This design was run with modified .lib files in place of the original ASAP7 PDK's. Gate delays, capacitances and power were changed (see the excerpt below), so these are not the results of the original ASAP7. The PDK's .lef, .gds and wire RC files are unchanged.

==> src/rtl/bcd_timekeeper_if.sv <==
// Control/status bundle between the timekeeper and its user (LCD controller / panel).
// The master drives mode, buttons and arm switch; the slave returns time, alarm and flags.
interface bcd_timekeeper_if;
    logic [1:0]  set_mode;
    logic        btn_hour;
    logic        btn_min;
    logic        alarm_en;
    logic [23:0] clockdata;
    logic [23:0] alarmdata;
    logic        is_am;
    logic        alarm_en_out;
    logic        alarm_ring;
    logic        sec_tick;

    modport master (
        output set_mode, btn_hour, btn_min, alarm_en,
        input  clockdata, alarmdata, is_am, alarm_en_out, alarm_ring, sec_tick
    );

    modport slave (
        input  set_mode, btn_hour, btn_min, alarm_en,
        output clockdata, alarmdata, is_am, alarm_en_out, alarm_ring, sec_tick
    );
endinterface

==> src/rtl/bcd_timekeeper.sv <==
// 24-hour BCD time base with button-driven time/alarm setting and a timed alarm ring flag.
// Every output is driven straight from a flop.
module bcd_timekeeper #(
    parameter int TICK_DIV = 1000,
    parameter int RING_SEC = 30
) (
    input  logic            clk,
    input  logic            reset,
    bcd_timekeeper_if.slave bus
);
    localparam int            PW        = $clog2(TICK_DIV);
    localparam logic [PW-1:0] PRESC_TOP = PW'(TICK_DIV - 1);
    localparam logic [PW-1:0] PRESC_ONE = PW'(1);
    localparam logic [7:0]    RING_LOAD = 8'(RING_SEC);

    // Two-digit BCD increment that wraps to 00 after lim.
    function automatic logic [7:0] bcd2_inc(input logic [7:0] v, input logic [7:0] lim);
        logic [7:0] r;
        if (v == lim) begin
            r = 8'h00;
        end else if (v[3:0] == 4'h9) begin
            r = {v[7:4] + 4'h1, 4'h0};
        end else begin
            r = {v[7:4], v[3:0] + 4'h1};
        end
        return r;
    endfunction

    logic [PW-1:0] presc_r;
    logic [7:0]    hr_r, min_r, sec_r, al_hr_r, al_min_r, ring_cnt_r;
    logic          is_am_r, aen_r, ring_r, tick_r, silence_r;
    logic [2:0]    hsync_r, msync_r;

    logic          run_s, set_time_s, set_alarm_s, tick_s, match_s;
    logic          hour_edge_s, min_edge_s, sec_carry_s, min_carry_s;
    logic [PW-1:0] presc_n_s;
    logic [7:0]    hr_n_s, min_n_s, sec_n_s, al_hr_n_s, al_min_n_s;

    assign hour_edge_s = hsync_r[1] & ~hsync_r[2];
    assign min_edge_s  = msync_r[1] & ~msync_r[2];

    // Synchroniser stages [1:0] plus the history flop [2] for rising-edge detection.
    always_ff @(posedge clk or negedge reset) begin
        if (!reset) begin
            hsync_r <= 3'b000;
            msync_r <= 3'b000;
        end else begin
            hsync_r <= {hsync_r[1:0], bus.btn_hour};
            msync_r <= {msync_r[1:0], bus.btn_min};
        end
    end

    // Mode decode; the unused encoding behaves as run.
    always_comb begin
        run_s       = 1'b0;
        set_time_s  = 1'b0;
        set_alarm_s = 1'b0;
        case (bus.set_mode)
            2'b01:   set_time_s  = 1'b1;
            2'b10:   set_alarm_s = 1'b1;
            default: run_s       = 1'b1;
        endcase
    end

    // Next time/alarm values: prescaler frozen while setting time, otherwise one second per tick.
    always_comb begin
        sec_carry_s = (sec_r == 8'h59);
        min_carry_s = (min_r == 8'h59);
        tick_s      = 1'b0;
        presc_n_s   = presc_r;
        hr_n_s      = hr_r;
        min_n_s     = min_r;
        sec_n_s     = sec_r;
        if (set_time_s) begin
            presc_n_s = {PW{1'b0}};
            sec_n_s   = 8'h00;
            if (hour_edge_s) begin
                hr_n_s = bcd2_inc(hr_r, 8'h23);
            end else begin
                hr_n_s = hr_r;
            end
            if (min_edge_s) begin
                min_n_s = bcd2_inc(min_r, 8'h59);
            end else begin
                min_n_s = min_r;
            end
        end else begin
            if (presc_r == PRESC_TOP) begin
                tick_s    = 1'b1;
                presc_n_s = {PW{1'b0}};
            end else begin
                presc_n_s = presc_r + PRESC_ONE;
            end
            if (tick_s) begin
                sec_n_s = bcd2_inc(sec_r, 8'h59);
                if (sec_carry_s) begin
                    min_n_s = bcd2_inc(min_r, 8'h59);
                end else begin
                    min_n_s = min_r;
                end
                if (sec_carry_s && min_carry_s) begin
                    hr_n_s = bcd2_inc(hr_r, 8'h23);
                end else begin
                    hr_n_s = hr_r;
                end
            end else begin
                sec_n_s = sec_r;
            end
        end
        if (set_alarm_s && hour_edge_s) begin
            al_hr_n_s = bcd2_inc(al_hr_r, 8'h23);
        end else begin
            al_hr_n_s = al_hr_r;
        end
        if (set_alarm_s && min_edge_s) begin
            al_min_n_s = bcd2_inc(al_min_r, 8'h59);
        end else begin
            al_min_n_s = al_min_r;
        end
    end

    // Only a tick can produce a match; set-mode edits onto equality never ring.
    assign match_s = tick_s & aen_r & ({hr_n_s, min_n_s, sec_n_s} == {al_hr_r, al_min_r, 8'h00});

    // Time, alarm, prescaler and the per-second flags.
    always_ff @(posedge clk or negedge reset) begin
        if (!reset) begin
            presc_r  <= {PW{1'b0}};
            hr_r     <= 8'h00;
            min_r    <= 8'h00;
            sec_r    <= 8'h00;
            al_hr_r  <= 8'h07;
            al_min_r <= 8'h00;
            tick_r   <= 1'b0;
            is_am_r  <= 1'b1;
        end else begin
            presc_r  <= presc_n_s;
            hr_r     <= hr_n_s;
            min_r    <= min_n_s;
            sec_r    <= sec_n_s;
            al_hr_r  <= al_hr_n_s;
            al_min_r <= al_min_n_s;
            tick_r   <= tick_s;
            is_am_r  <= (hr_n_s < 8'h12);
        end
    end

    // Arm latch and ring countdown; disarm beats match, match beats a silencing press.
    always_ff @(posedge clk or negedge reset) begin
        if (!reset) begin
            aen_r      <= 1'b0;
            silence_r  <= 1'b0;
            ring_r     <= 1'b0;
            ring_cnt_r <= 8'h00;
        end else begin
            aen_r     <= bus.alarm_en;
            silence_r <= run_s & (hour_edge_s | min_edge_s);
            if (!aen_r) begin
                ring_r     <= 1'b0;
                ring_cnt_r <= 8'h00;
            end else if (match_s) begin
                ring_r     <= 1'b1;
                ring_cnt_r <= RING_LOAD;
            end else if (silence_r && ring_r) begin
                ring_r     <= 1'b0;
                ring_cnt_r <= 8'h00;
            end else if (tick_s && ring_r) begin
                ring_cnt_r <= ring_cnt_r - 8'h01;
                ring_r     <= (ring_cnt_r != 8'h01);
            end else begin
                ring_r     <= ring_r;
                ring_cnt_r <= ring_cnt_r;
            end
        end
    end

    assign bus.clockdata    = {hr_r, min_r, sec_r};
    assign bus.alarmdata    = {al_hr_r, al_min_r, 8'h00};
    assign bus.is_am        = is_am_r;
    assign bus.alarm_en_out = aen_r;
    assign bus.alarm_ring   = ring_r;
    assign bus.sec_tick     = tick_r;
endmodule

==> src/flat_wrapper.sv <==
// flat-port wrapper written by rule: the top's interface ports become plain ports
module bcd_timekeeper_flat 
#(
    parameter int TICK_DIV = 1000,
    parameter int RING_SEC = 30
)
  (clk, reset, bus_set_mode, bus_btn_hour, bus_btn_min, bus_alarm_en, bus_clockdata, bus_alarmdata, bus_is_am, bus_alarm_en_out, bus_alarm_ring, bus_sec_tick);
  bcd_timekeeper_if bus_i ();
  input  logic clk;
  input  logic reset;
  input wire logic [$bits(bus_i.set_mode)-1:0] bus_set_mode;
  input wire logic [$bits(bus_i.btn_hour)-1:0] bus_btn_hour;
  input wire logic [$bits(bus_i.btn_min)-1:0] bus_btn_min;
  input wire logic [$bits(bus_i.alarm_en)-1:0] bus_alarm_en;
  output wire logic [$bits(bus_i.clockdata)-1:0] bus_clockdata;
  output wire logic [$bits(bus_i.alarmdata)-1:0] bus_alarmdata;
  output wire logic [$bits(bus_i.is_am)-1:0] bus_is_am;
  output wire logic [$bits(bus_i.alarm_en_out)-1:0] bus_alarm_en_out;
  output wire logic [$bits(bus_i.alarm_ring)-1:0] bus_alarm_ring;
  output wire logic [$bits(bus_i.sec_tick)-1:0] bus_sec_tick;
  assign bus_i.set_mode = bus_set_mode;
  assign bus_i.btn_hour = bus_btn_hour;
  assign bus_i.btn_min = bus_btn_min;
  assign bus_i.alarm_en = bus_alarm_en;
  assign bus_clockdata = bus_i.clockdata;
  assign bus_alarmdata = bus_i.alarmdata;
  assign bus_is_am = bus_i.is_am;
  assign bus_alarm_en_out = bus_i.alarm_en_out;
  assign bus_alarm_ring = bus_i.alarm_ring;
  assign bus_sec_tick = bus_i.sec_tick;
  bcd_timekeeper #(.TICK_DIV(TICK_DIV), .RING_SEC(RING_SEC)) u_core (.clk(clk), .reset(reset), .bus(bus_i));
endmodule
==> config.mk <==
export PLATFORM = asap7
export DESIGN_NAME = bcd_timekeeper_flat
export DESIGN_NICKNAME = d
export VERILOG_FILES = /design/src/rtl/bcd_timekeeper_if.sv /design/src/rtl/bcd_timekeeper.sv /design/src/flat_wrapper.sv
export SDC_FILE = /design/constraint.sdc
export NUM_CORES = 1
export LEC_CHECK = 0
export BUFFER_PORTS_ARGS = -buffer_cell BUFx3_ASAP7_75t_R
export CAP_MARGIN = 20
export CORE_MARGIN = 2
export CORE_UTILIZATION = 45
export CORNER = TC
export CTS_CLUSTER_SIZE = 8
export DETAILED_ROUTE_END_ITERATION = 8
export PLACE_DENSITY = 0.76
export SLEW_MARGIN = 20
export SYNTH_ARGS = -nofsm -noshare
export SYNTH_HDL_FRONTEND = slang
export SYNTH_SLANG_ARGS = --single-unit
export TC_NLDM_LIB_FILES = /design/modified/asap7sc7p5t_AO_RVT_TT_nldm_211120.lib /design/modified/asap7sc7p5t_INVBUF_RVT_TT_nldm_220122.lib /design/modified/asap7sc7p5t_OA_RVT_TT_nldm_211120.lib /design/modified/asap7sc7p5t_SIMPLE_RVT_TT_nldm_211120.lib /design/modified/asap7sc7p5t_SEQ_RVT_TT_nldm_220123.lib
==> constraint.sdc <==
# times in ps, capacitances in fF
create_clock -name clk -period 980 [get_ports clk]
set_clock_uncertainty 10 [all_clocks]
set_input_delay 196 -clock clk [delete_from_list [all_inputs] [get_ports clk]]
set_output_delay 196 -clock clk [all_outputs]
set_load 3 [all_outputs]
==> asap7_excerpts/config.mk <==
# From asap7/config.mk (excerpt)
# The design's config.mk overrides what is set with ?=.
export DONT_USE_CELLS          = *x1p*_ASAP7* *xp*_ASAP7*
export DONT_USE_CELLS          += SDF* ICG*
export MIN_ROUTING_LAYER       ?= M2
export MIN_CLK_ROUTING_LAYER   ?= M4
export MAX_ROUTING_LAYER       ?= M7
==> asap7_excerpts/tech.lef <==
# From asap7/lef/asap7_tech_1x_201209.lef (excerpt)
LAYER M2
  TYPE ROUTING ;
  DIRECTION HORIZONTAL ;
  WIDTH 0.018 ;
  PITCH 0.045 0.036 ;
END M2
LAYER M3
  TYPE ROUTING ;
  DIRECTION VERTICAL ;
  PITCH 0.036 ;
  WIDTH 0.018 ;
END M3
LAYER M4
  TYPE ROUTING ;
  DIRECTION HORIZONTAL ;
  PITCH 0.048 ;
  WIDTH 0.024 ;
END M4
LAYER M5
  TYPE ROUTING ;
  DIRECTION VERTICAL ;
  PITCH 0.048 ;
  WIDTH 0.024 ;
END M5
LAYER M6
  TYPE ROUTING ;
  DIRECTION HORIZONTAL ;
  PITCH 0.064 ;
  WIDTH 0.032 ;
END M6
LAYER M7
  TYPE ROUTING ;
  DIRECTION VERTICAL ;
  PITCH 0.064 ;
  WIDTH 0.032 ;
  TYPE ROUTING ;
  DIRECTION VERTICAL ;
END M7
# From asap7/lef/asap7sc7p5t_28_R_1x_220121a.lef (excerpt)
SITE asap7sc7p5t
  CLASS CORE ;
  SIZE 0.054 BY 0.270 ;
END asap7sc7p5t
==> asap7_excerpts/setRC.tcl <==
# From asap7/setRC.tcl (excerpt)
# Resistance in kohm and capacitance in fF, per um of wire. Final timing uses extracted values instead.
set_layer_rc -layer M2 -resistance 4.62311E-02 -capacitance 1.84542E-01
set_layer_rc -layer M3 -resistance 3.63251E-02 -capacitance 1.53955E-01
set_layer_rc -layer M4 -resistance 2.03083E-02 -capacitance 1.89434E-01
set_layer_rc -layer M5 -resistance 1.93005E-02 -capacitance 1.71593E-01
set_layer_rc -layer M6 -resistance 1.18619E-02 -capacitance 1.76146E-01
set_layer_rc -layer M7 -resistance 1.25311E-02 -capacitance 1.47030E-01
set_wire_rc -signal -resistance 3.23151E-02 -capacitance 1.73323E-01
set_wire_rc -clock -resistance 5.13971E-02 -capacitance 1.44549E-01
==> asap7_excerpts/modified/cells.lib <==
/* Modified .lib (not the original ASAP7 values) */
/* An excerpt, not the whole library; the values are the modified ones that the flow read. It holds,
   for a selection of cell families, the type with the most instances after synthesis of the first
   run. Some cells of the worst setup path after layout of the first run are included. Some of that
   path's arcs have their delay table, with only the index points near the path's slews and loads.
   Where several tables fit an arc's edges, the slowest sets its delay; tables that set no delay on
   this path are left out. The other tables are samples, cut to their first index points. All files
   have the units and conditions of the first. Everything else is left out. */
/* /design/modified/asap7sc7p5t_AO_RVT_TT_nldm_211120.lib (modified) */
library (asap7sc7p5t_AO_RVT_TT_nldm_211120) {
  delay_model : table_lookup;
  capacitive_load_unit (1,ff);
  leakage_power_unit : "1pW";
  time_unit : "1ps";
  voltage_unit : "1V";
  nom_voltage : 0.7;
  lu_table_template (delay_template_7x7_x1) {
    variable_1 : input_net_transition;
    variable_2 : total_output_net_capacitance;
  }
  power_lut_template (power_template_7x7_x1) {
    variable_1 : input_transition_time;
    variable_2 : total_output_net_capacitance;
  }
  cell (AO21x1_ASAP7_75t_R) {
    area : 0.08748;
    leakage_power () {
      value : 99.4931;
    }
    pin (Y) {
      direction : output;
      function : "(A1 * A2) + (B)";
      max_capacitance : 46.08;
      timing () {
        related_pin : "A1";
        timing_sense : positive_unate;
        timing_type : combinational;
        cell_rise (delay_template_7x7_x1) {
          index_1 ("5, 10, 20");
          index_2 ("0.72, 1.44");
          values ( \
            "18.1748, 21.742", \
            "19.3824, 22.9479", \
            "21.6008, 25.17" \
          );
        }
      }
      internal_power () {
        related_pin : "B";
        when : "(!A1 * !A2)";
        rise_power (power_template_7x7_x1) {
          index_1 ("5, 10");
          index_2 ("0.72, 1.44");
          values ( \
            "0.115222, 0.119844", \
            "0.11048, 0.11484" \
          );
        }
      }
    }
    pin (A1) {
      direction : input;
      capacitance : 0.511543;
      rise_capacitance : 0.511543;
      fall_capacitance : 0.503681;
    }
    pin (A2) {
      direction : input;
      capacitance : 0.524418;
      rise_capacitance : 0.524418;
      fall_capacitance : 0.524041;
    }
    pin (B) {
      direction : input;
      capacitance : 0.525078;
      rise_capacitance : 0.519349;
      fall_capacitance : 0.525078;
    }
  }
}
/* /design/modified/asap7sc7p5t_INVBUF_RVT_TT_nldm_220122.lib (modified) */
library (asap7sc7p5t_INVBUF_RVT_TT_nldm_211120) {
  lu_table_template (delay_template_7x7_x1) {
    variable_1 : input_net_transition;
    variable_2 : total_output_net_capacitance;
  }
  cell (BUFx2_ASAP7_75t_R) {
    area : 0.0729;
    leakage_power () {
      value : 100.955;
    }
    pin (Y) {
      direction : output;
      function : "A";
      max_capacitance : 92.16;
    }
    pin (A) {
      direction : input;
      capacitance : 0.45948;
      rise_capacitance : 0.45948;
      fall_capacitance : 0.459438;
    }
  }
  cell (BUFx3_ASAP7_75t_R) {
    area : 0.08748;
    pin (Y) {
      direction : output;
      function : "A";
      max_capacitance : 92.16;
      timing () {
        related_pin : "A";
        timing_sense : positive_unate;
        timing_type : combinational;
        cell_fall (delay_template_7x7_x1) {
          index_1 ("20, 40, 80");
          index_2 ("5.76, 11.52");
          values ( \
            "33.8471, 41.7161", \
            "41.6457, 49.7495", \
            "52.5057, 60.8867" \
          );
        }
      }
    }
    pin (A) {
      direction : input;
      capacitance : 0.541447;
      rise_capacitance : 0.541447;
      fall_capacitance : 0.541427;
    }
  }
  cell (INVx1_ASAP7_75t_R) {
    area : 0.04374;
    leakage_power () {
      value : 42.4618;
    }
    pin (Y) {
      direction : output;
      function : "!A";
      max_capacitance : 46.08;
      timing () {
        related_pin : "A";
        timing_sense : negative_unate;
        timing_type : combinational;
        cell_rise (delay_template_7x7_x1) {
          index_1 ("5, 10");
          index_2 ("0.72, 1.44");
          values ( \
            "9.80815, 13.9746", \
            "12.3531, 16.4946" \
          );
        }
      }
    }
    pin (A) {
      direction : input;
      capacitance : 0.60133;
      rise_capacitance : 0.60133;
      fall_capacitance : 0.601058;
    }
  }
}
/* /design/modified/asap7sc7p5t_OA_RVT_TT_nldm_211120.lib (modified) */
library (asap7sc7p5t_OA_RVT_TT_nldm_211120) {
  lu_table_template (delay_template_7x7_x1) {
    variable_1 : input_net_transition;
    variable_2 : total_output_net_capacitance;
  }
  cell (OA211x2_ASAP7_75t_R) {
    area : 0.11664;
    pin (Y) {
      direction : output;
      function : "(A1 * B * C) + (A2 * B * C)";
      max_capacitance : 92.16;
      timing () {
        related_pin : "C";
        timing_sense : positive_unate;
        timing_type : combinational;
        when : "(A1 * A2 * B)";
        cell_fall (delay_template_7x7_x1) {
          index_1 ("20, 40, 80");
          index_2 ("1.44, 2.88, 5.76");
          values ( \
            "61.8929, 67.8818, 77.3048", \
            "73.1678, 79.1479, 88.6287", \
            "94.2142, 100.292, 109.789" \
          );
        }
      }
    }
    pin (A1) {
      direction : input;
      capacitance : 0.449045;
      rise_capacitance : 0.444473;
      fall_capacitance : 0.449045;
    }
    pin (A2) {
      direction : input;
      capacitance : 0.475555;
      rise_capacitance : 0.475319;
      fall_capacitance : 0.475555;
    }
    pin (B) {
      direction : input;
      capacitance : 0.362307;
      rise_capacitance : 0.362307;
      fall_capacitance : 0.356545;
    }
    pin (C) {
      direction : input;
      capacitance : 0.372098;
      rise_capacitance : 0.372098;
      fall_capacitance : 0.364188;
    }
  }
  cell (OA21x2_ASAP7_75t_R) {
    area : 0.10206;
    leakage_power () {
      value : 216.943;
    }
    pin (Y) {
      direction : output;
      function : "(A1 * B) + (A2 * B)";
      max_capacitance : 92.16;
    }
    pin (A1) {
      direction : input;
      capacitance : 0.510309;
      rise_capacitance : 0.503373;
      fall_capacitance : 0.510309;
    }
    pin (A2) {
      direction : input;
      capacitance : 0.5381;
      rise_capacitance : 0.53721;
      fall_capacitance : 0.5381;
    }
    pin (B) {
      direction : input;
      capacitance : 0.526842;
      rise_capacitance : 0.526842;
      fall_capacitance : 0.519902;
    }
  }
}
/* /design/modified/asap7sc7p5t_SIMPLE_RVT_TT_nldm_211120.lib (modified) */
library (asap7sc7p5t_SIMPLE_RVT_TT_nldm_211120) {
  lu_table_template (delay_template_7x7_x1) {
    variable_1 : input_net_transition;
    variable_2 : total_output_net_capacitance;
  }
  power_lut_template (power_template_7x7_x1) {
    variable_1 : input_transition_time;
    variable_2 : total_output_net_capacitance;
  }
  cell (AND3x1_ASAP7_75t_R) {
    area : 0.08748;
    leakage_power () {
      value : 114.866;
    }
    pin (Y) {
      direction : output;
      function : "(A * B * C)";
      max_capacitance : 46.08;
      timing () {
        related_pin : "A";
        timing_sense : positive_unate;
        timing_type : combinational;
        cell_rise (delay_template_7x7_x1) {
          index_1 ("5, 10");
          index_2 ("0.72, 1.44, 2.88");
          values ( \
            "25.4077, 29.7953, 37.2989", \
            "26.9108, 31.3533, 38.7707" \
          );
        }
      }
      internal_power () {
        related_pin : "C";
        rise_power (power_template_7x7_x1) {
          index_1 ("5, 10, 20");
          index_2 ("0.72, 1.44");
          values ( \
            "0.114418, 0.119409", \
            "0.110656, 0.115418", \
            "0.105109, 0.10943" \
          );
        }
      }
    }
    pin (A) {
      direction : input;
      capacitance : 0.483599;
      rise_capacitance : 0.483064;
      fall_capacitance : 0.483599;
    }
    pin (B) {
      direction : input;
      capacitance : 0.453472;
      rise_capacitance : 0.453472;
      fall_capacitance : 0.443703;
    }
    pin (C) {
      direction : input;
      capacitance : 0.452878;
      rise_capacitance : 0.452878;
      fall_capacitance : 0.442207;
    }
  }
  cell (NAND2x1_ASAP7_75t_R) {
    area : 0.08748;
    leakage_power () {
      value : 113.132;
    }
    pin (Y) {
      direction : output;
      function : "(!A) + (!B)";
      max_capacitance : 46.08;
      timing () {
        related_pin : "A";
        timing_sense : negative_unate;
        timing_type : combinational;
        cell_rise (delay_template_7x7_x1) {
          index_1 ("5, 10");
          index_2 ("0.72, 1.44, 2.88");
          values ( \
            "16.4996, 21.2127, 30.4053", \
            "19.2271, 24.0949, 33.2568" \
          );
        }
      }
    }
    pin (A) {
      direction : input;
      capacitance : 0.752539;
      rise_capacitance : 0.752539;
      fall_capacitance : 0.725018;
    }
    pin (B) {
      direction : input;
      capacitance : 0.752652;
      rise_capacitance : 0.751521;
      fall_capacitance : 0.752652;
    }
  }
  cell (NOR2x1_ASAP7_75t_R) {
    area : 0.08748;
    leakage_power () {
      value : 86.9866;
    }
    pin (Y) {
      direction : output;
      function : "(!A * !B)";
      max_capacitance : 46.08;
      timing () {
        related_pin : "A";
        timing_sense : negative_unate;
        timing_type : combinational;
        cell_rise (delay_template_7x7_x1) {
          index_1 ("5, 10, 20");
          index_2 ("0.72, 1.44, 2.88");
          values ( \
            "13.9592, 18.179, 26.4922", \
            "16.2207, 20.4739, 28.8302", \
            "19.8113, 24.544, 32.9452" \
          );
        }
      }
    }
    pin (A) {
      direction : input;
      capacitance : 1.01137;
      rise_capacitance : 0.97338;
      fall_capacitance : 1.01137;
    }
    pin (B) {
      direction : input;
      capacitance : 1.02735;
      rise_capacitance : 1.02735;
      fall_capacitance : 1.02486;
    }
  }
  cell (OR3x1_ASAP7_75t_R) {
    area : 0.08748;
    leakage_power () {
      value : 97.7986;
    }
    pin (Y) {
      direction : output;
      function : "(A) + (B) + (C)";
      max_capacitance : 46.08;
    }
    pin (A) {
      direction : input;
      capacitance : 0.473207;
      rise_capacitance : 0.473207;
      fall_capacitance : 0.47153;
    }
    pin (B) {
      direction : input;
      capacitance : 0.44245;
      rise_capacitance : 0.433394;
      fall_capacitance : 0.44245;
    }
    pin (C) {
      direction : input;
      capacitance : 0.442678;
      rise_capacitance : 0.432778;
      fall_capacitance : 0.442678;
    }
  }
  cell (OR5x1_ASAP7_75t_R) {
    area : 0.11664;
    pin (Y) {
      direction : output;
      function : "(A) + (B) + (C) + (D) + (E)";
      max_capacitance : 46.08;
      timing () {
        related_pin : "E";
        timing_sense : positive_unate;
        timing_type : combinational;
        cell_fall (delay_template_7x7_x1) {
          index_1 ("20, 40");
          index_2 ("0.72, 1.44, 2.88");
          values ( \
            "91.504, 100.058, 113.817", \
            "97.6098, 106.19, 119.93" \
          );
        }
      }
    }
    pin (A) {
      direction : input;
      capacitance : 0.413329;
      rise_capacitance : 0.413329;
      fall_capacitance : 0.412238;
    }
    pin (B) {
      direction : input;
      capacitance : 0.375734;
      rise_capacitance : 0.366525;
      fall_capacitance : 0.375734;
    }
    pin (C) {
      direction : input;
      capacitance : 0.374405;
      rise_capacitance : 0.364932;
      fall_capacitance : 0.374405;
    }
    pin (D) {
      direction : input;
      capacitance : 0.374909;
      rise_capacitance : 0.365633;
      fall_capacitance : 0.374909;
    }
    pin (E) {
      direction : input;
      capacitance : 0.404755;
      rise_capacitance : 0.394807;
      fall_capacitance : 0.404755;
    }
  }
  cell (TIEHIx1_ASAP7_75t_R) {
    area : 0.04374;
    leakage_power () {
      value : 0.982053;
    }
    pin (H) {
      direction : output;
      function : "1";
    }
  }
  cell (XNOR2x2_ASAP7_75t_R) {
    area : 0.16038;
    leakage_power () {
      value : 269.652;
    }
    pin (Y) {
      direction : output;
      function : "(A * B) + (!A * !B)";
      max_capacitance : 92.16;
      timing () {
        related_pin : "A";
        timing_sense : positive_unate;
        timing_type : combinational;
        when : "B";
        cell_rise (delay_template_7x7_x1) {
          index_1 ("5, 10, 20");
          index_2 ("1.44, 2.88, 5.76");
          values ( \
            "45.3585, 53.0134, 66.1593", \
            "47.7501, 55.404, 68.5525", \
            "52.4067, 60.0352, 73.1348" \
          );
        }
      }
    }
    pin (A) {
      direction : input;
      capacitance : 1.07965;
      rise_capacitance : 1.07492;
      fall_capacitance : 1.07965;
    }
    pin (B) {
      direction : input;
      capacitance : 1.04379;
      rise_capacitance : 1.04379;
      fall_capacitance : 0.927705;
    }
  }
}
/* /design/modified/asap7sc7p5t_SEQ_RVT_TT_nldm_220123.lib (modified) */
library (asap7sc7p5t_SEQ_RVT_TT_nldm_220123) {
  lu_table_template (delay_template_7x7) {
    variable_1 : input_net_transition;
    variable_2 : total_output_net_capacitance;
  }
  power_lut_template (passive_power_template_7x1) {
    variable_1 : input_transition_time;
  }
  cell (DFFASRHQNx1_ASAP7_75t_R) {
    area : 0.37908;
    leakage_power () {
      value : 222.187;
    }
    pin (QN) {
      direction : output;
      function : "IQN";
      max_capacitance : 46.08;
      timing () {
        related_pin : "CLK";
        timing_sense : non_unate;
        timing_type : rising_edge;
        cell_fall (delay_template_7x7) {
          index_1 ("20, 40");
          index_2 ("2.88, 5.76, 11.52");
          values ( \
            "125.09, 148.326, 185.731", \
            "134.895, 158.138, 195.57" \
          );
        }
      }
    }
    pin (CLK) {
      direction : input;
      capacitance : 0.347174;
      rise_capacitance : 0.347174;
      fall_capacitance : 0.345822;
      internal_power () {
        when : "(!D * !RESETN * !SETN * !QN)";
        rise_power (passive_power_template_7x1) {
          index_1 ("5, 10, 20");
          values ( \
            "0.283035, 0.279954, 0.274782" \
          );
        }
      }
    }
    pin (D) {
      direction : input;
      capacitance : 0.421259;
      rise_capacitance : 0.421259;
      fall_capacitance : 0.419066;
    }
    pin (RESETN) {
      direction : input;
      capacitance : 0.554842;
      rise_capacitance : 0.554842;
      fall_capacitance : 0.552993;
    }
    pin (SETN) {
      direction : input;
      capacitance : 0.809588;
      rise_capacitance : 0.80793;
      fall_capacitance : 0.809588;
    }
    ff (IQN,IQNN) {
      clear : "!SETN";
      clocked_on : "CLK";
      next_state : "!D";
      preset : "!RESETN";
    }
  }
}
Results with the modified .lib:
Cells and area after synthesis of the first run, for the excerpt's cell types --
Instances and area:
- DFFASRHQNx1 | number 69, area of all instances 26.157 µm²
- INVx1 | number 61, area of all instances 2.668 µm²
- AND3x1 | number 36, area of all instances 3.149 µm²
- AO21x1 | number 36, area of all instances 3.149 µm²
- BUFx2 | number 30, area of all instances 2.187 µm²
- NAND2x1 | number 26, area of all instances 2.274 µm²
- OR3x1 | number 26, area of all instances 2.274 µm²
- OA21x2 | number 19, area of all instances 1.939 µm²
- XNOR2x2 | number 18, area of all instances 2.887 µm²
- NOR2x1 | number 17, area of all instances 1.487 µm²
- OA211x2 | number 14, area of all instances 1.633 µm²
- OR5x1 | number 13, area of all instances 1.516 µm²
- BUFx3 | number 3, area of all instances 0.262 µm²
- TIEHIx1 | number 1, area of all instances 0.044 µm²
- types not in the excerpt (25) | number 122, area of all instances 13.793 µm²
- all cells | number 491, area of all instances 65.420 µm²

Slew, load and delay along the final worst setup path of the first run --
Loads are pin plus wire capacitance. Wire resistance can move a delay away from a plain table lookup.
Start of the path: path type reg-to-reg, clock arrival at the launching flip-flop 72.5 ps
Arc by arc:
- DFFASRHQNx1 | arc CLK to QN, edges rise to fall, input wire delay 0.0 ps, input transition 21.1 ps, output load 3.47 fF, cell delay 130.2 ps, arrival at the output 202.8 ps
- OR3x2 | arc A to Y, edges fall to fall, input wire delay 0.2 ps, input transition 73.9 ps, output load 4.44 fF, cell delay 111.0 ps, arrival at the output 314.0 ps
- OR2x6 | arc B to Y, edges fall to fall, input wire delay 0.4 ps, input transition 51.1 ps, output load 4.78 fF, cell delay 72.9 ps, arrival at the output 387.2 ps
- OR5x1 | arc B to Y, edges fall to fall, input wire delay 0.6 ps, input transition 27.6 ps, output load 0.69 fF, cell delay 84.9 ps, arrival at the output 472.7 ps
- OA211x2 | arc B to Y, edges fall to fall, input wire delay 0.1 ps, input transition 32.2 ps, output load 0.72 fF, cell delay 62.9 ps, arrival at the output 535.7 ps
- OR4x1 | arc D to Y, edges fall to fall, input wire delay 0.1 ps, input transition 21.8 ps, output load 0.72 fF, cell delay 75.3 ps, arrival at the output 611.1 ps
- OR5x1 | arc E to Y, edges fall to fall, input wire delay 0.1 ps, input transition 26.1 ps, output load 0.69 fF, cell delay 93.0 ps, arrival at the output 704.2 ps
- OR5x1 | arc E to Y, edges fall to fall, input wire delay 0.1 ps, input transition 29.8 ps, output load 0.62 fF, cell delay 93.2 ps, arrival at the output 797.5 ps
- OR5x1 | arc D to Y, edges fall to fall, input wire delay 0.1 ps, input transition 28.4 ps, output load 0.64 fF, cell delay 92.3 ps, arrival at the output 889.9 ps
- BUFx3 | arc A to Y, edges fall to fall, input wire delay 0.1 ps, input transition 28.8 ps, output load 8.37 fF, cell delay 40.1 ps, arrival at the output 930.0 ps
- OA211x2 | arc C to Y, edges fall to fall, input wire delay 1.9 ps, input transition 30.9 ps, output load 0.61 fF, cell delay 64.6 ps, arrival at the output 996.4 ps
End of the path: arrival time 996.5 ps, required time 1033.0 ps, slack 36.5 ps

Results with the modified .lib:
==> results.py, run 1 <==
metrics = {
    "logic_synthesis": {
        "postSynth.topFlopCell": "DFFASRHQNx1",
        "post_synth_num_cell_types": 39,
        "yosysTopAreaCell": "DFFASRHQNx1",
        "yosysMostFrequentCell": "DFFASRHQNx1",
        "ys.warnings.count": 1,
        "synthTopCellsByArea": "DFFASRHQNx1 40%, AND3x1 4.8%, AO21x1 4.8%",
        "avgSynthCellArea_um2": 0.133,
        "ys_seq_area_frac": 0.400,
        "async_flop_share": 1.00,
        "synthTopCellsByCount": "69 x DFFASRHQNx1, 61 x INVx1, 36 x AND3x1, 36 x AO21x1, 30 x BUFx2",
        "synth-seq-cells": 69,
        "syn_area_um2": 65.4,
        "synthCells": 491,
        "yosysTopAreaCellShare": 0.400,
    },
    "floorplan": {
        "dieArea_um2": 258,
        "initial_core_util": 0.459,
        "die_w_um": 16.1,
        "core_area_um2": 142,
        "boundaryPins": 59,
        "rows": 44,
        "die_h_um": 16.1,
    },
    "setup_path": {
        "end_kind": "flip-flop",
        "r2r_start": "u_core.presc_r[8]",
        "critPathTopFamily": "simple AND/OR/NAND/NOR gates",
        "r2r_end": "u_core.ring_cnt_r[6]",
        "path_common_cell": "OR5x1",
        "arrival_ps": 996,
        "path_cells": "OR3x2 -> OR2x6 -> OR5x1 -> OA211x2 -> OR4x1 -> OR5x1 -> OR5x1 -> OR5x1 -> BUFx3 -> OA211x2",
        "cp_num_buf_inv": 1,
        "ff2ff_path_depth": 10,
        "cp.required_ps": 1033,
        "slowest_delay_ps": 130,
        "slowest_stage": "DFFASRHQNx1",
        "start_kind": "flip-flop",
        "reg2reg_slack_ps": 37,
        "critPathMaxFanout": 9,
        "crit_type": "flip-flop to flip-flop",
    },
    "min_path": {
        "min_to": "u_core.hsync_r[1]",
        "hold_depth": 1,
        "hp-start": "u_core.hsync_r[0]",
        "worstHoldPathType": "flip-flop to flip-flop",
    },
    "sta": {
        "timing.setup.tns_ps": 0,
        "whs_ps": 72.2,
        "rsz0062_at_grt": "no",
        "finalCritPeriodShare": 0.963,
        "finalMaxSlewViolations": 0,
        "setup_ws_ps": 36.5,
        "max_freq_ghz": 1.06,
        "relSlewSlack": 0.434,
        "hold_viol": 0,
        "setup_viol": 0,
        "period_minus_slack_ps": 943,
        "tightestPinTransition_ps": 181,
    },
    "clock_tree": {
        "cts_hold_buffers": 0,
        "clk_latency_ps": 74,
        "cts-root-buf": "BUFx4",
        "numCtsBuffers": 9,
        "cts_buffer_depth": 2,
        "clkSinkCount": 69,
        "cts_resized": 0,
        "cts_tree": "built",
        "htreeDepth": 3,
        "clkTransAtPathRegs_ps": 21,
        "cts_setup_buffers": 0,
    },
    "global_route": {
        "busiest_layer": "M2",
        "use_m3": 0.134,
        "groute.layer.m4.usage": 0.0192,
        "grt_pass1_vias": 4381,
        "grt_max_degree": 56,
        "grt-ovfl-total": 0,
        "grt_pass1_wl_mm": 2.24,
        "grt.total_usage": 0.0650,
        "m2_usage": 0.144,
    },
    "drt": {
        "ant_nets": 0,
        "wirelength_mm": 1.39,
        "first_iter_violations": 131,
        "first_pass_iters": 4,
        "viasPerCell": 7.13,
        "drc_errors": 0,
        "wl_per_cell_um": 2.02,
        "route.vias.total": 4912,
    },
    "status": {
        "run_status": "finished clean",
    },
    "placed_design": {
        "port_buffers": 50,
        "dp_hpwl_mm": 1.10,
        "postPlaceCellArea_um2": 73.3,
        "place_ws_ps": 47.3,
        "gp_congestion": 0.569,
    },
    "flow_run": {
        "maxCapViolCount": 0,
    },
    "cells_and_area": {
        "stdcell_area_um2": 75.1,
        "layout-drive-gt1-share": 0.281,
        "insertedDiodeCount": 0,
        "syn_to_final_growth_pct": 14.8,
        "nNetsFinal": 604,
        "fillerInstances": 745,
    },
    "pwr": {
        "p_leak_nw": 56.4,
        "power_density_nw_per_um2": 3230,
        "ir_drop_v": 0.000913,
    },
}
flip-flops by register name, indices dropped and copies added (netlist names):
signal                   cells
u_core.presc_r              10
u_core.al_hr_r               8
u_core.al_min_r              8
u_core.hr_r                  8
u_core.min_r                 8
u_core.ring_cnt_r            8
u_core.sec_r                 8
u_core.hsync_r               3
u_core.msync_r               3
u_core.bus.alarm_en_out      1
u_core.bus.alarm_ring        1
u_core.bus.is_am             1
u_core.bus.sec_tick          1
u_core.silence_r             1
routing by layer:
metal	vias up	share of wire	routed length [µm]
M7	-	0	0
M6	0	0	0
M5	0	0.031	43
M4	56	0.093	129
M3	317	0.51	715
M2	2706	0.36	501
M1	1833	-	-
final cells by class:
class                           count  area (µm²)  area share
Clock buffer                       15        1.79      0.0239
Inverter                           62        2.73      0.0363
Multi-Input combinational cell    323        33.7       0.449
Sequential cell                    69        26.2       0.348
Tap cell                           88        2.57      0.0342
Tie cell                           77        3.37      0.0448
Timing Repair Buffer               55        4.81      0.0640
stage by stage:
stage	std cells	util	power [mW]
6_report	689	0.528	0.243
5_1_grt	689	0.528	0.252
4_1_cts	689	0.528	0.245
3_5_place_dp	674	0.515	0.173
3_3_place_gp	674	0.515	0.173
2_1_floorplan	566	-	0.151
how the worst max path moves through the flow:
stage | start | endpoint | slack, ps | cells past startpoint
after floorplan | bus_set_mode[0] | u_core.ring_cnt_r[6] | 31 | 13
after global placement | bus_set_mode[0] | u_core.ring_cnt_r[6] | 60 | 11
after detailed placement | u_core.presc_r[8] | u_core.ring_cnt_r[6] | 47 | 10
after CTS | u_core.presc_r[8] | u_core.ring_cnt_r[6] | 38 | 10
after global routing | u_core.presc_r[8] | u_core.ring_cnt_r[6] | 18 | 10
final | u_core.presc_r[8] | u_core.ring_cnt_r[6] | 37 | 10
where the power goes:
part           total [mW]  switching (mW)  leakage, nW  internal, mW
sequential         0.0897          0.0134         8.42        0.0763
combinational      0.0815          0.0370         46.3        0.0445
clock              0.0714          0.0226         1.65        0.0487
total               0.243          0.0730         56.4         0.169
cells in the final DEF, fill, tap and decap left out, drive strengths merged, types with 6 or more instances in the layout:
master	netlist	layout
OAI21	16	16
BUF	35	70
NAND2	26	26
TIEHI	1	69
AND4	13	13
OA21	19	19
DFFASRHQN	69	69
XNOR2	19	19
AND2	24	24
TIELO	1	8
AO21	36	36
INV	62	62
OR5	13	13
AND3	36	36
OA211	14	14
NOR2	17	17
OR2	12	12
OR4	16	16
AOI21	6	6
OR3	27	27
logic make-up after synthesis:
family | share of synthesized area
simple gates | 0.279
flops | 0.400
other cells | 0.00134
buf+inv | 0.0836
compound gates | 0.178
xor+xnor | 0.0591
No activity file was read; power rests on OpenSTA's default activity.
==> run 2: changes to the inputs <==
ABC_AREA = 1   (was not set)
PLACE_DENSITY = 0.75   (was 0.76)
Results with the modified .lib:
==> run 2 against run 1 <==
Flip-flop and latch count unchanged. Die area is 11% higher. Synthesized cell count is 22% higher. Hold slack worse by 3.6 ps. Clock power fell by 1%. Sequential power up 18%. Core utilization down 0.37 points. Combinational power rose by 85%. Via count rose by 9.7%. Critical endpoint is now u_core.ring_cnt_r[7]. Critical path depth is 3 higher. Total power increased by 35%. Largest cell class unchanged.
==> results.py, run 2 <==
metrics = {
    "pwr": {
        "p_leak_nw": 58.7,
        "power_density_nw_per_um2": 3850,
        "ir_drop_v": 0.000959,
    },
    "logic_synthesis": {
        "async_flop_share": 1.00,
        "synth_compound_area_frac": 0.251,
        "yosysTopAreaCellShare": 0.350,
        "synth_comb_area_leader": "simple AND/OR/NAND/NOR gates",
        "postSynth.topFlopCell": "DFFASRHQNx1",
        "synthCells": 597,
        "syn_area_um2": 74.8,
        "synthAdderAreaFrac": 0,
        "ys_seq_area_frac": 0.350,
        "synthTopCellsByCount": "106 x INVx1, 69 x DFFASRHQNx1, 62 x AOI21x1",
        "yosys.area_share.simple": 0.275,
        "synth-seq-cells": 69,
        "synthTopCellsByArea": "DFFASRHQNx1 35%, AOI21x1 9.7%, INVx1 6.2%",
        "yosysMostFrequentCell": "INVx1",
        "ys.warnings.count": 1,
        "post_synth_num_cell_types": 34,
        "avgSynthCellArea_um2": 0.125,
        "yosysTopAreaCell": "DFFASRHQNx1",
        "synth-xor-area-share": 0.0257,
    },
    "global_route": {
        "grt_pass1_wl_mm": 2.51,
        "grt.total_usage": 0.0675,
        "grt_pass1_vias": 5092,
        "grt_max_degree": 70,
        "grt-ovfl-total": 0,
    },
    "drt": {
        "route.vias.total": 5388,
        "first_iter_violations": 127,
        "wirelength_mm": 1.56,
        "dr_wl_m4_um": 159,
        "wl_per_cell_um": 1.93,
        "viasPerCell": 6.68,
        "first_pass_iters": 4,
        "drc_errors": 0,
        "dr_wl_m3_um": 758,
        "wl_m2_um": 588,
        "ant_nets": 0,
    },
    "placed_design": {
        "dp_hpwl_mm": 1.24,
        "postPlaceCellArea_um2": 83.4,
        "port_buffers": 50,
        "gp_congestion": 0.579,
        "dp.cells": 791,
    },
    "sta": {
        "timing.setup.tns_ps": 0,
        "tightestPinTransition_ps": 216,
        "max_freq_ghz": 1.33,
        "period_minus_slack_ps": 754,
        "finalMaxSlewViolations": 0,
        "relSlewSlack": 0.326,
        "rsz0062_at_grt": "no",
        "finalCritPeriodShare": 0.769,
        "setup_viol": 0,
        "hold_viol": 0,
    },
    "clock_tree": {
        "clkTransAtPathRegs_ps": 23,
        "clk_latency_ps": 75,
        "htreeDepth": 3,
        "numCtsBuffers": 9,
        "clkSinkCount": 69,
        "cts_buffer_depth": 2,
        "cts_resized": 0,
        "cts-root-buf": "BUFx4",
        "cts_hold_buffers": 0,
        "cts_tree": "built",
        "cts_setup_buffers": 0,
    },
    "min_path": {
        "hold_depth": 1,
        "worstHoldPathType": "flip-flop to flip-flop",
    },
    "setup_path": {
        "slowest_delay_ps": 176,
        "end_kind": "flip-flop",
        "critPathTopFamily": "simple AND/OR/NAND/NOR gates",
        "crit_type": "flip-flop to flip-flop",
        "crit_cells": 13,
        "critPathMaxFanout": 9,
        "cp.required_ps": 1017,
        "arrival_ps": 791,
        "slowest_stage": "DFFASRHQNx1",
        "ff2ff_path_depth": 13,
        "path_cells": "NOR2x2 -> AND2x2 -> INVx2 -> NOR2x2 -> NAND3x1 -> AOI21x1 -> NAND2x1 -> AO21x1 -> AOI22x1 -> NAND2x1 -> NOR2x2 -> NAND2x2 -> AND4x1",
        "cp_num_buf_inv": 1,
        "path_common_cell": "NOR2x2",
        "start_kind": "flip-flop",
    },
    "cells_and_area": {
        "insertedDiodeCount": 0,
        "nNetsFinal": 715,
        "largest_register": "u_core.presc_r",
        "fillerInstances": 869,
        "stdcell_area_um2": 85.1,
        "final_cell_mix": "106 x INVx1, 69 x DFFASRHQNx1, 69 x TIEHIx1",
        "layout-drive-gt1-share": 0.204,
        "syn_to_final_growth_pct": 13.7,
        "fin_cells": 806,
        "largest_register_ffs": 10,
        "layout_commonest_cell": "INVx1",
    },
    "floorplan": {
        "die_w_um": 16.9,
        "rows": 47,
        "dieArea_um2": 285,
        "initial_core_util": 0.461,
        "boundaryPins": 59,
        "core_area_um2": 162,
        "die_h_um": 16.9,
    },
    "flow_run": {
        "maxCapViolCount": 0,
    },
    "status": {
        "run_status": "finished clean",
    },
}
==> run 2: changes by cell type in the layout (fill, tap and decap cells not counted), sizes merged, moves of 13 or more <==
cell    before  now
AOI21        6   62
INV         62  117
NOR2        17   55
AOI211       1   20
NAND2       26   45
OR3         27    8
XNOR2       19    1
OR4         16    1
OA211       14    0
OR5         13    0
==> run 2: cell type report <==
type,count,area [µm²],area share
inverter,117,5.34,0.0627
timing repair buffer,51,4.46,0.0524
multi-input combinational,383,41.3,0.485
tap,94,2.74,0.0322
tie,77,3.37,0.0396
sequential,69,26.2,0.307
clock buffer,15,1.72,0.0202
==> run 2: power by group <==
group | internal, mW | leakage [nW] | total [mW] | switching, mW
logic | 0.0700 | 48.5 | 0.151 | 0.0811
registers | 0.0865 | 8.69 | 0.106 | 0.0192
clock network | 0.0465 | 1.58 | 0.0706 | 0.0241
total | 0.203 | 58.7 | 0.327 | 0.124
==> run 2: worst paths after layout <==
| check | from | endpoint | slack (ps) |
|---|---|---|---|
| worst max-delay path | u_core.min_r[0] | u_core.ring_cnt_r[7] | 226 |
| worst min-delay path | u_core.msync_r[0] | u_core.msync_r[1] | 69 |
| worst max register to register | u_core.min_r[0] | u_core.ring_cnt_r[7] | 226 |
| worst min register to register | u_core.msync_r[0] | u_core.msync_r[1] | 69 |
| max in group asynchronous | reset | u_core.al_hr_r[0] | 705 |
| min in group asynchronous | reset | u_core.hr_r[3] | 111 |
==> run 2: cells by family (layout without fill, tap and decap cells) <==
logic type | after synthesis | in the layout
buffers and inverters | 143 | 183
and+or+nand+nor | 212 | 212
AOI/OAI and AO/OA | 159 | 159
other | 2 | 77
DFF | 69 | 69
xor gates and xnor gates | 12 | 12
==> run 2: worst register-to-register path: stages (launching register included) <==
cell         delay (ps)
DFFASRHQNx1         176
NOR2x2               65
AND2x2               51
INVx2                20
NOR2x2               35
NAND3x1              75
AOI21x1              41
NAND2x1              44
AO21x1               30
AOI22x1              14
NAND2x1              39
NOR2x2               30
NAND2x2              51
AND4x1               48
==> run 2: layer usage <==
layer | vias up | GRT usage | share of wire
M1 | 2077 | - | -
M2 | 2968 | 0.148 | 0.38
M3 | 297 | 0.136 | 0.49
M4 | 46 | 0.0238 | 0.10
M5 | 0 | 0.0210 | 0.033
M6 | 0 | 0 | 0
M7 | - | 0 | 0
==> run 2: metrics by stage <==
step                utilization  power, mW  worst slack, ps  hold slack [ps]
floorplan                     -      0.223              293             71.0
global placement          0.513      0.256              179             71.6
detailed placement        0.513      0.258              159             72.0
CTS                       0.524      0.328              230             70.0
global route              0.524      0.340              200             71.8
finish                    0.524      0.327              226             68.6
==> run 3: changes to the inputs <==
clock period = 767 ps   (was 980 ps; I/O delays follow)
Results with the modified .lib:
==> run 3 against run 2 <==
Critical endpoint unchanged. Largest cell class unchanged. Largest power group unchanged. Hold slack got worse by 15 ps. Non-clock buffer count grew 3. Cell count increased by 0.50%. Total power up 32%. Global-route usage increased by 0.13 points. Wire length grew 0.90%. First-iteration DRC count increased by 32%. Sequential power is 26% higher. Setup slack worse by 190 ps. Clock-buffer cell count unchanged.
==> results.py, run 3 (synthesis results as in run 2) <==
metrics = {
    "clock_tree": {
        "clk_latency_ps": 76,
        "cts_setup_buffers": 0,
        "cts_buffer_depth": 2,
        "cts_hold_buffers": 0,
        "cts_resized": 0,
        "htreeDepth": 3,
        "numCtsBuffers": 9,
        "clkSinkCount": 69,
        "cts-root-buf": "BUFx4",
        "clkTransAtPathRegs_ps": 25,
        "cts_tree": "built",
    },
    "flow_run": {
        "maxCapViolCount": 0,
    },
    "drt": {
        "wirelength_mm": 1.57,
        "viasPerCell": 6.78,
        "route.vias.total": 5493,
        "first_pass_iters": 4,
        "drc_errors": 0,
        "first_iter_violations": 168,
        "ant_nets": 0,
        "dr_wl_m3_um": 797,
        "wl_m2_um": 572,
        "dr_wl_m4_um": 164,
        "wl_per_cell_um": 1.94,
    },
    "setup_path": {
        "start_kind": "flip-flop",
        "crit_type": "flip-flop to flip-flop",
        "critPathMaxFanout": 13,
        "end_kind": "flip-flop",
        "reg2reg_slack_ps": 39,
        "arrival_ps": 766,
        "cp.required_ps": 805,
        "r2r_start": "u_core.presc_r[0]",
        "startpoint": "u_core.presc_r[0]",
    },
    "pwr": {
        "p_sw_frac": 0.373,
        "seqPwrFrac": 0.310,
        "p_clk_frac": 0.237,
        "ir_drop_v": 0.00157,
        "p_leak_nw": 59.4,
        "p_switching_uw": 161,
        "power_frac_comb": 0.452,
        "intPower_uw": 271,
        "power_density_nw_per_um2": 5050,
    },
    "sta": {
        "timing.setup.tns_ps": 0,
        "tightestPinTransition_ps": 216,
        "hold_viol": 0,
        "setup_ws_ps": 38.9,
        "rsz0062_at_grt": "no",
        "finalCritPeriodShare": 0.949,
        "setup_viol": 0,
        "relSlewSlack": 0.325,
        "finalMaxSlewViolations": 0,
        "max_freq_ghz": 1.37,
        "period_minus_slack_ps": 728,
    },
    "placed_design": {
        "dp_hpwl_mm": 1.24,
        "port_buffers": 50,
        "place_ws_ps": 41.2,
        "gp_congestion": 0.569,
    },
    "cells_and_area": {
        "largest_register": "u_core.presc_r",
        "final_cell_mix": "106 x INVx1, 69 x DFFASRHQNx1, 69 x TIEHIx1",
        "seq_area_um2": 26.2,
        "layout-drive-gt1-share": 0.208,
        "syn_to_final_growth_pct": 14.5,
        "layout_commonest_cell": "INVx1",
        "insertedDiodeCount": 0,
        "fillerInstances": 861,
        "nNetsFinal": 718,
        "largest_register_ffs": 10,
        "multi_input_area_um2": 41.3,
    },
    "floorplan": {
        "dieArea_um2": 285,
        "initial_core_util": 0.461,
        "die_h_um": 16.9,
        "die_w_um": 16.9,
        "rows": 47,
        "core_area_um2": 162,
        "boundaryPins": 59,
    },
    "min_path": {
        "worstHoldPathType": "input port to flip-flop",
        "hp-start": "bus_alarm_en",
    },
    "global_route": {
        "grt.total_usage": 0.0688,
        "grt_pass1_vias": 5243,
        "grt_max_degree": 70,
        "grt_pass1_wl_mm": 2.60,
        "grt-ovfl-total": 0,
    },
    "status": {
        "run_status": "finished clean",
    },
}
[run 3: cell types whose count changed in the layout (fill, tap and decap cells not counted), sizes merged]
| cell | before | now |
|---|---|---|
| BUF | 66 | 69 |
| INV | 117 | 118 |
[run 3: cell type report]
class | instances | share of cell area
Multi-Input combinational cell | 383 | 0.482
Sequential cell | 69 | 0.305
Inverter | 117 | 0.0623
Timing Repair Buffer | 54 | 0.0552
Tie cell | 77 | 0.0393
Tap cell | 94 | 0.0320
Clock buffer | 15 | 0.0228
Clock inverter | 1 | 0.000851
[run 3: metal layers]
metal,vias up,share of wire,global-route usage
M7,-,0,0
M6,0,0,0
M5,2,0.024,0.0148
M4,46,0.10,0.0281
M3,288,0.51,0.141
M2,3073,0.36,0.151
M1,2084,-,-
[run 3: critical path: stages, from the launching register on]
cell	delay (ps)
DFFASRHQNx1	132
NOR3x1	84
AND3x1	83
AOI21x1	72
NOR2x2	56
NAND2x1	38
AOI21x1	18
NAND2x1	28
AOI21x1	20
NAND3x2	31
NOR2x2	27
NAND2x2	48
AND4x1	45
[run 3: worst paths after layout]
| kind | to | depth (start not counted) |
|---|---|---|
| min reg2reg | u_core.hsync_r[1] | 1 |
| max reg2reg | u_core.ring_cnt_r[7] | 12 |
| max | u_core.ring_cnt_r[7] | 12 |
| max in group asynchronous | u_core.al_hr_r[0] | 1 |
| min | u_core.bus.alarm_en_out | 1 |
| min in group asynchronous | u_core.hr_r[2] | 1 |
[run 3: through the flow]
step	utilization	total power, mW	cell area [µm²]	hold WS, ps	std cells
floorplan	-	0.285	78.1	71.0	672
global placement	0.515	0.328	83.6	71.5	794
detailed placement	0.515	0.332	83.6	71.7	794
CTS	0.527	0.434	85.6	51.6	810
global route	0.527	0.449	85.6	47.5	810
finish	0.527	0.433	85.6	53.4	810
[run 3: power by group through the flow]
stage / Combinational [mW] / Clock (mW) / Sequential (mW)
floorplan: 0.160 / 0 / 0.126
global placement: 0.192 / 0 / 0.136
detailed placement: 0.195 / 0 / 0.136
CTS: 0.196 / 0.104 / 0.134
global route: 0.206 / 0.108 / 0.136
finish: 0.196 / 0.103 / 0.134
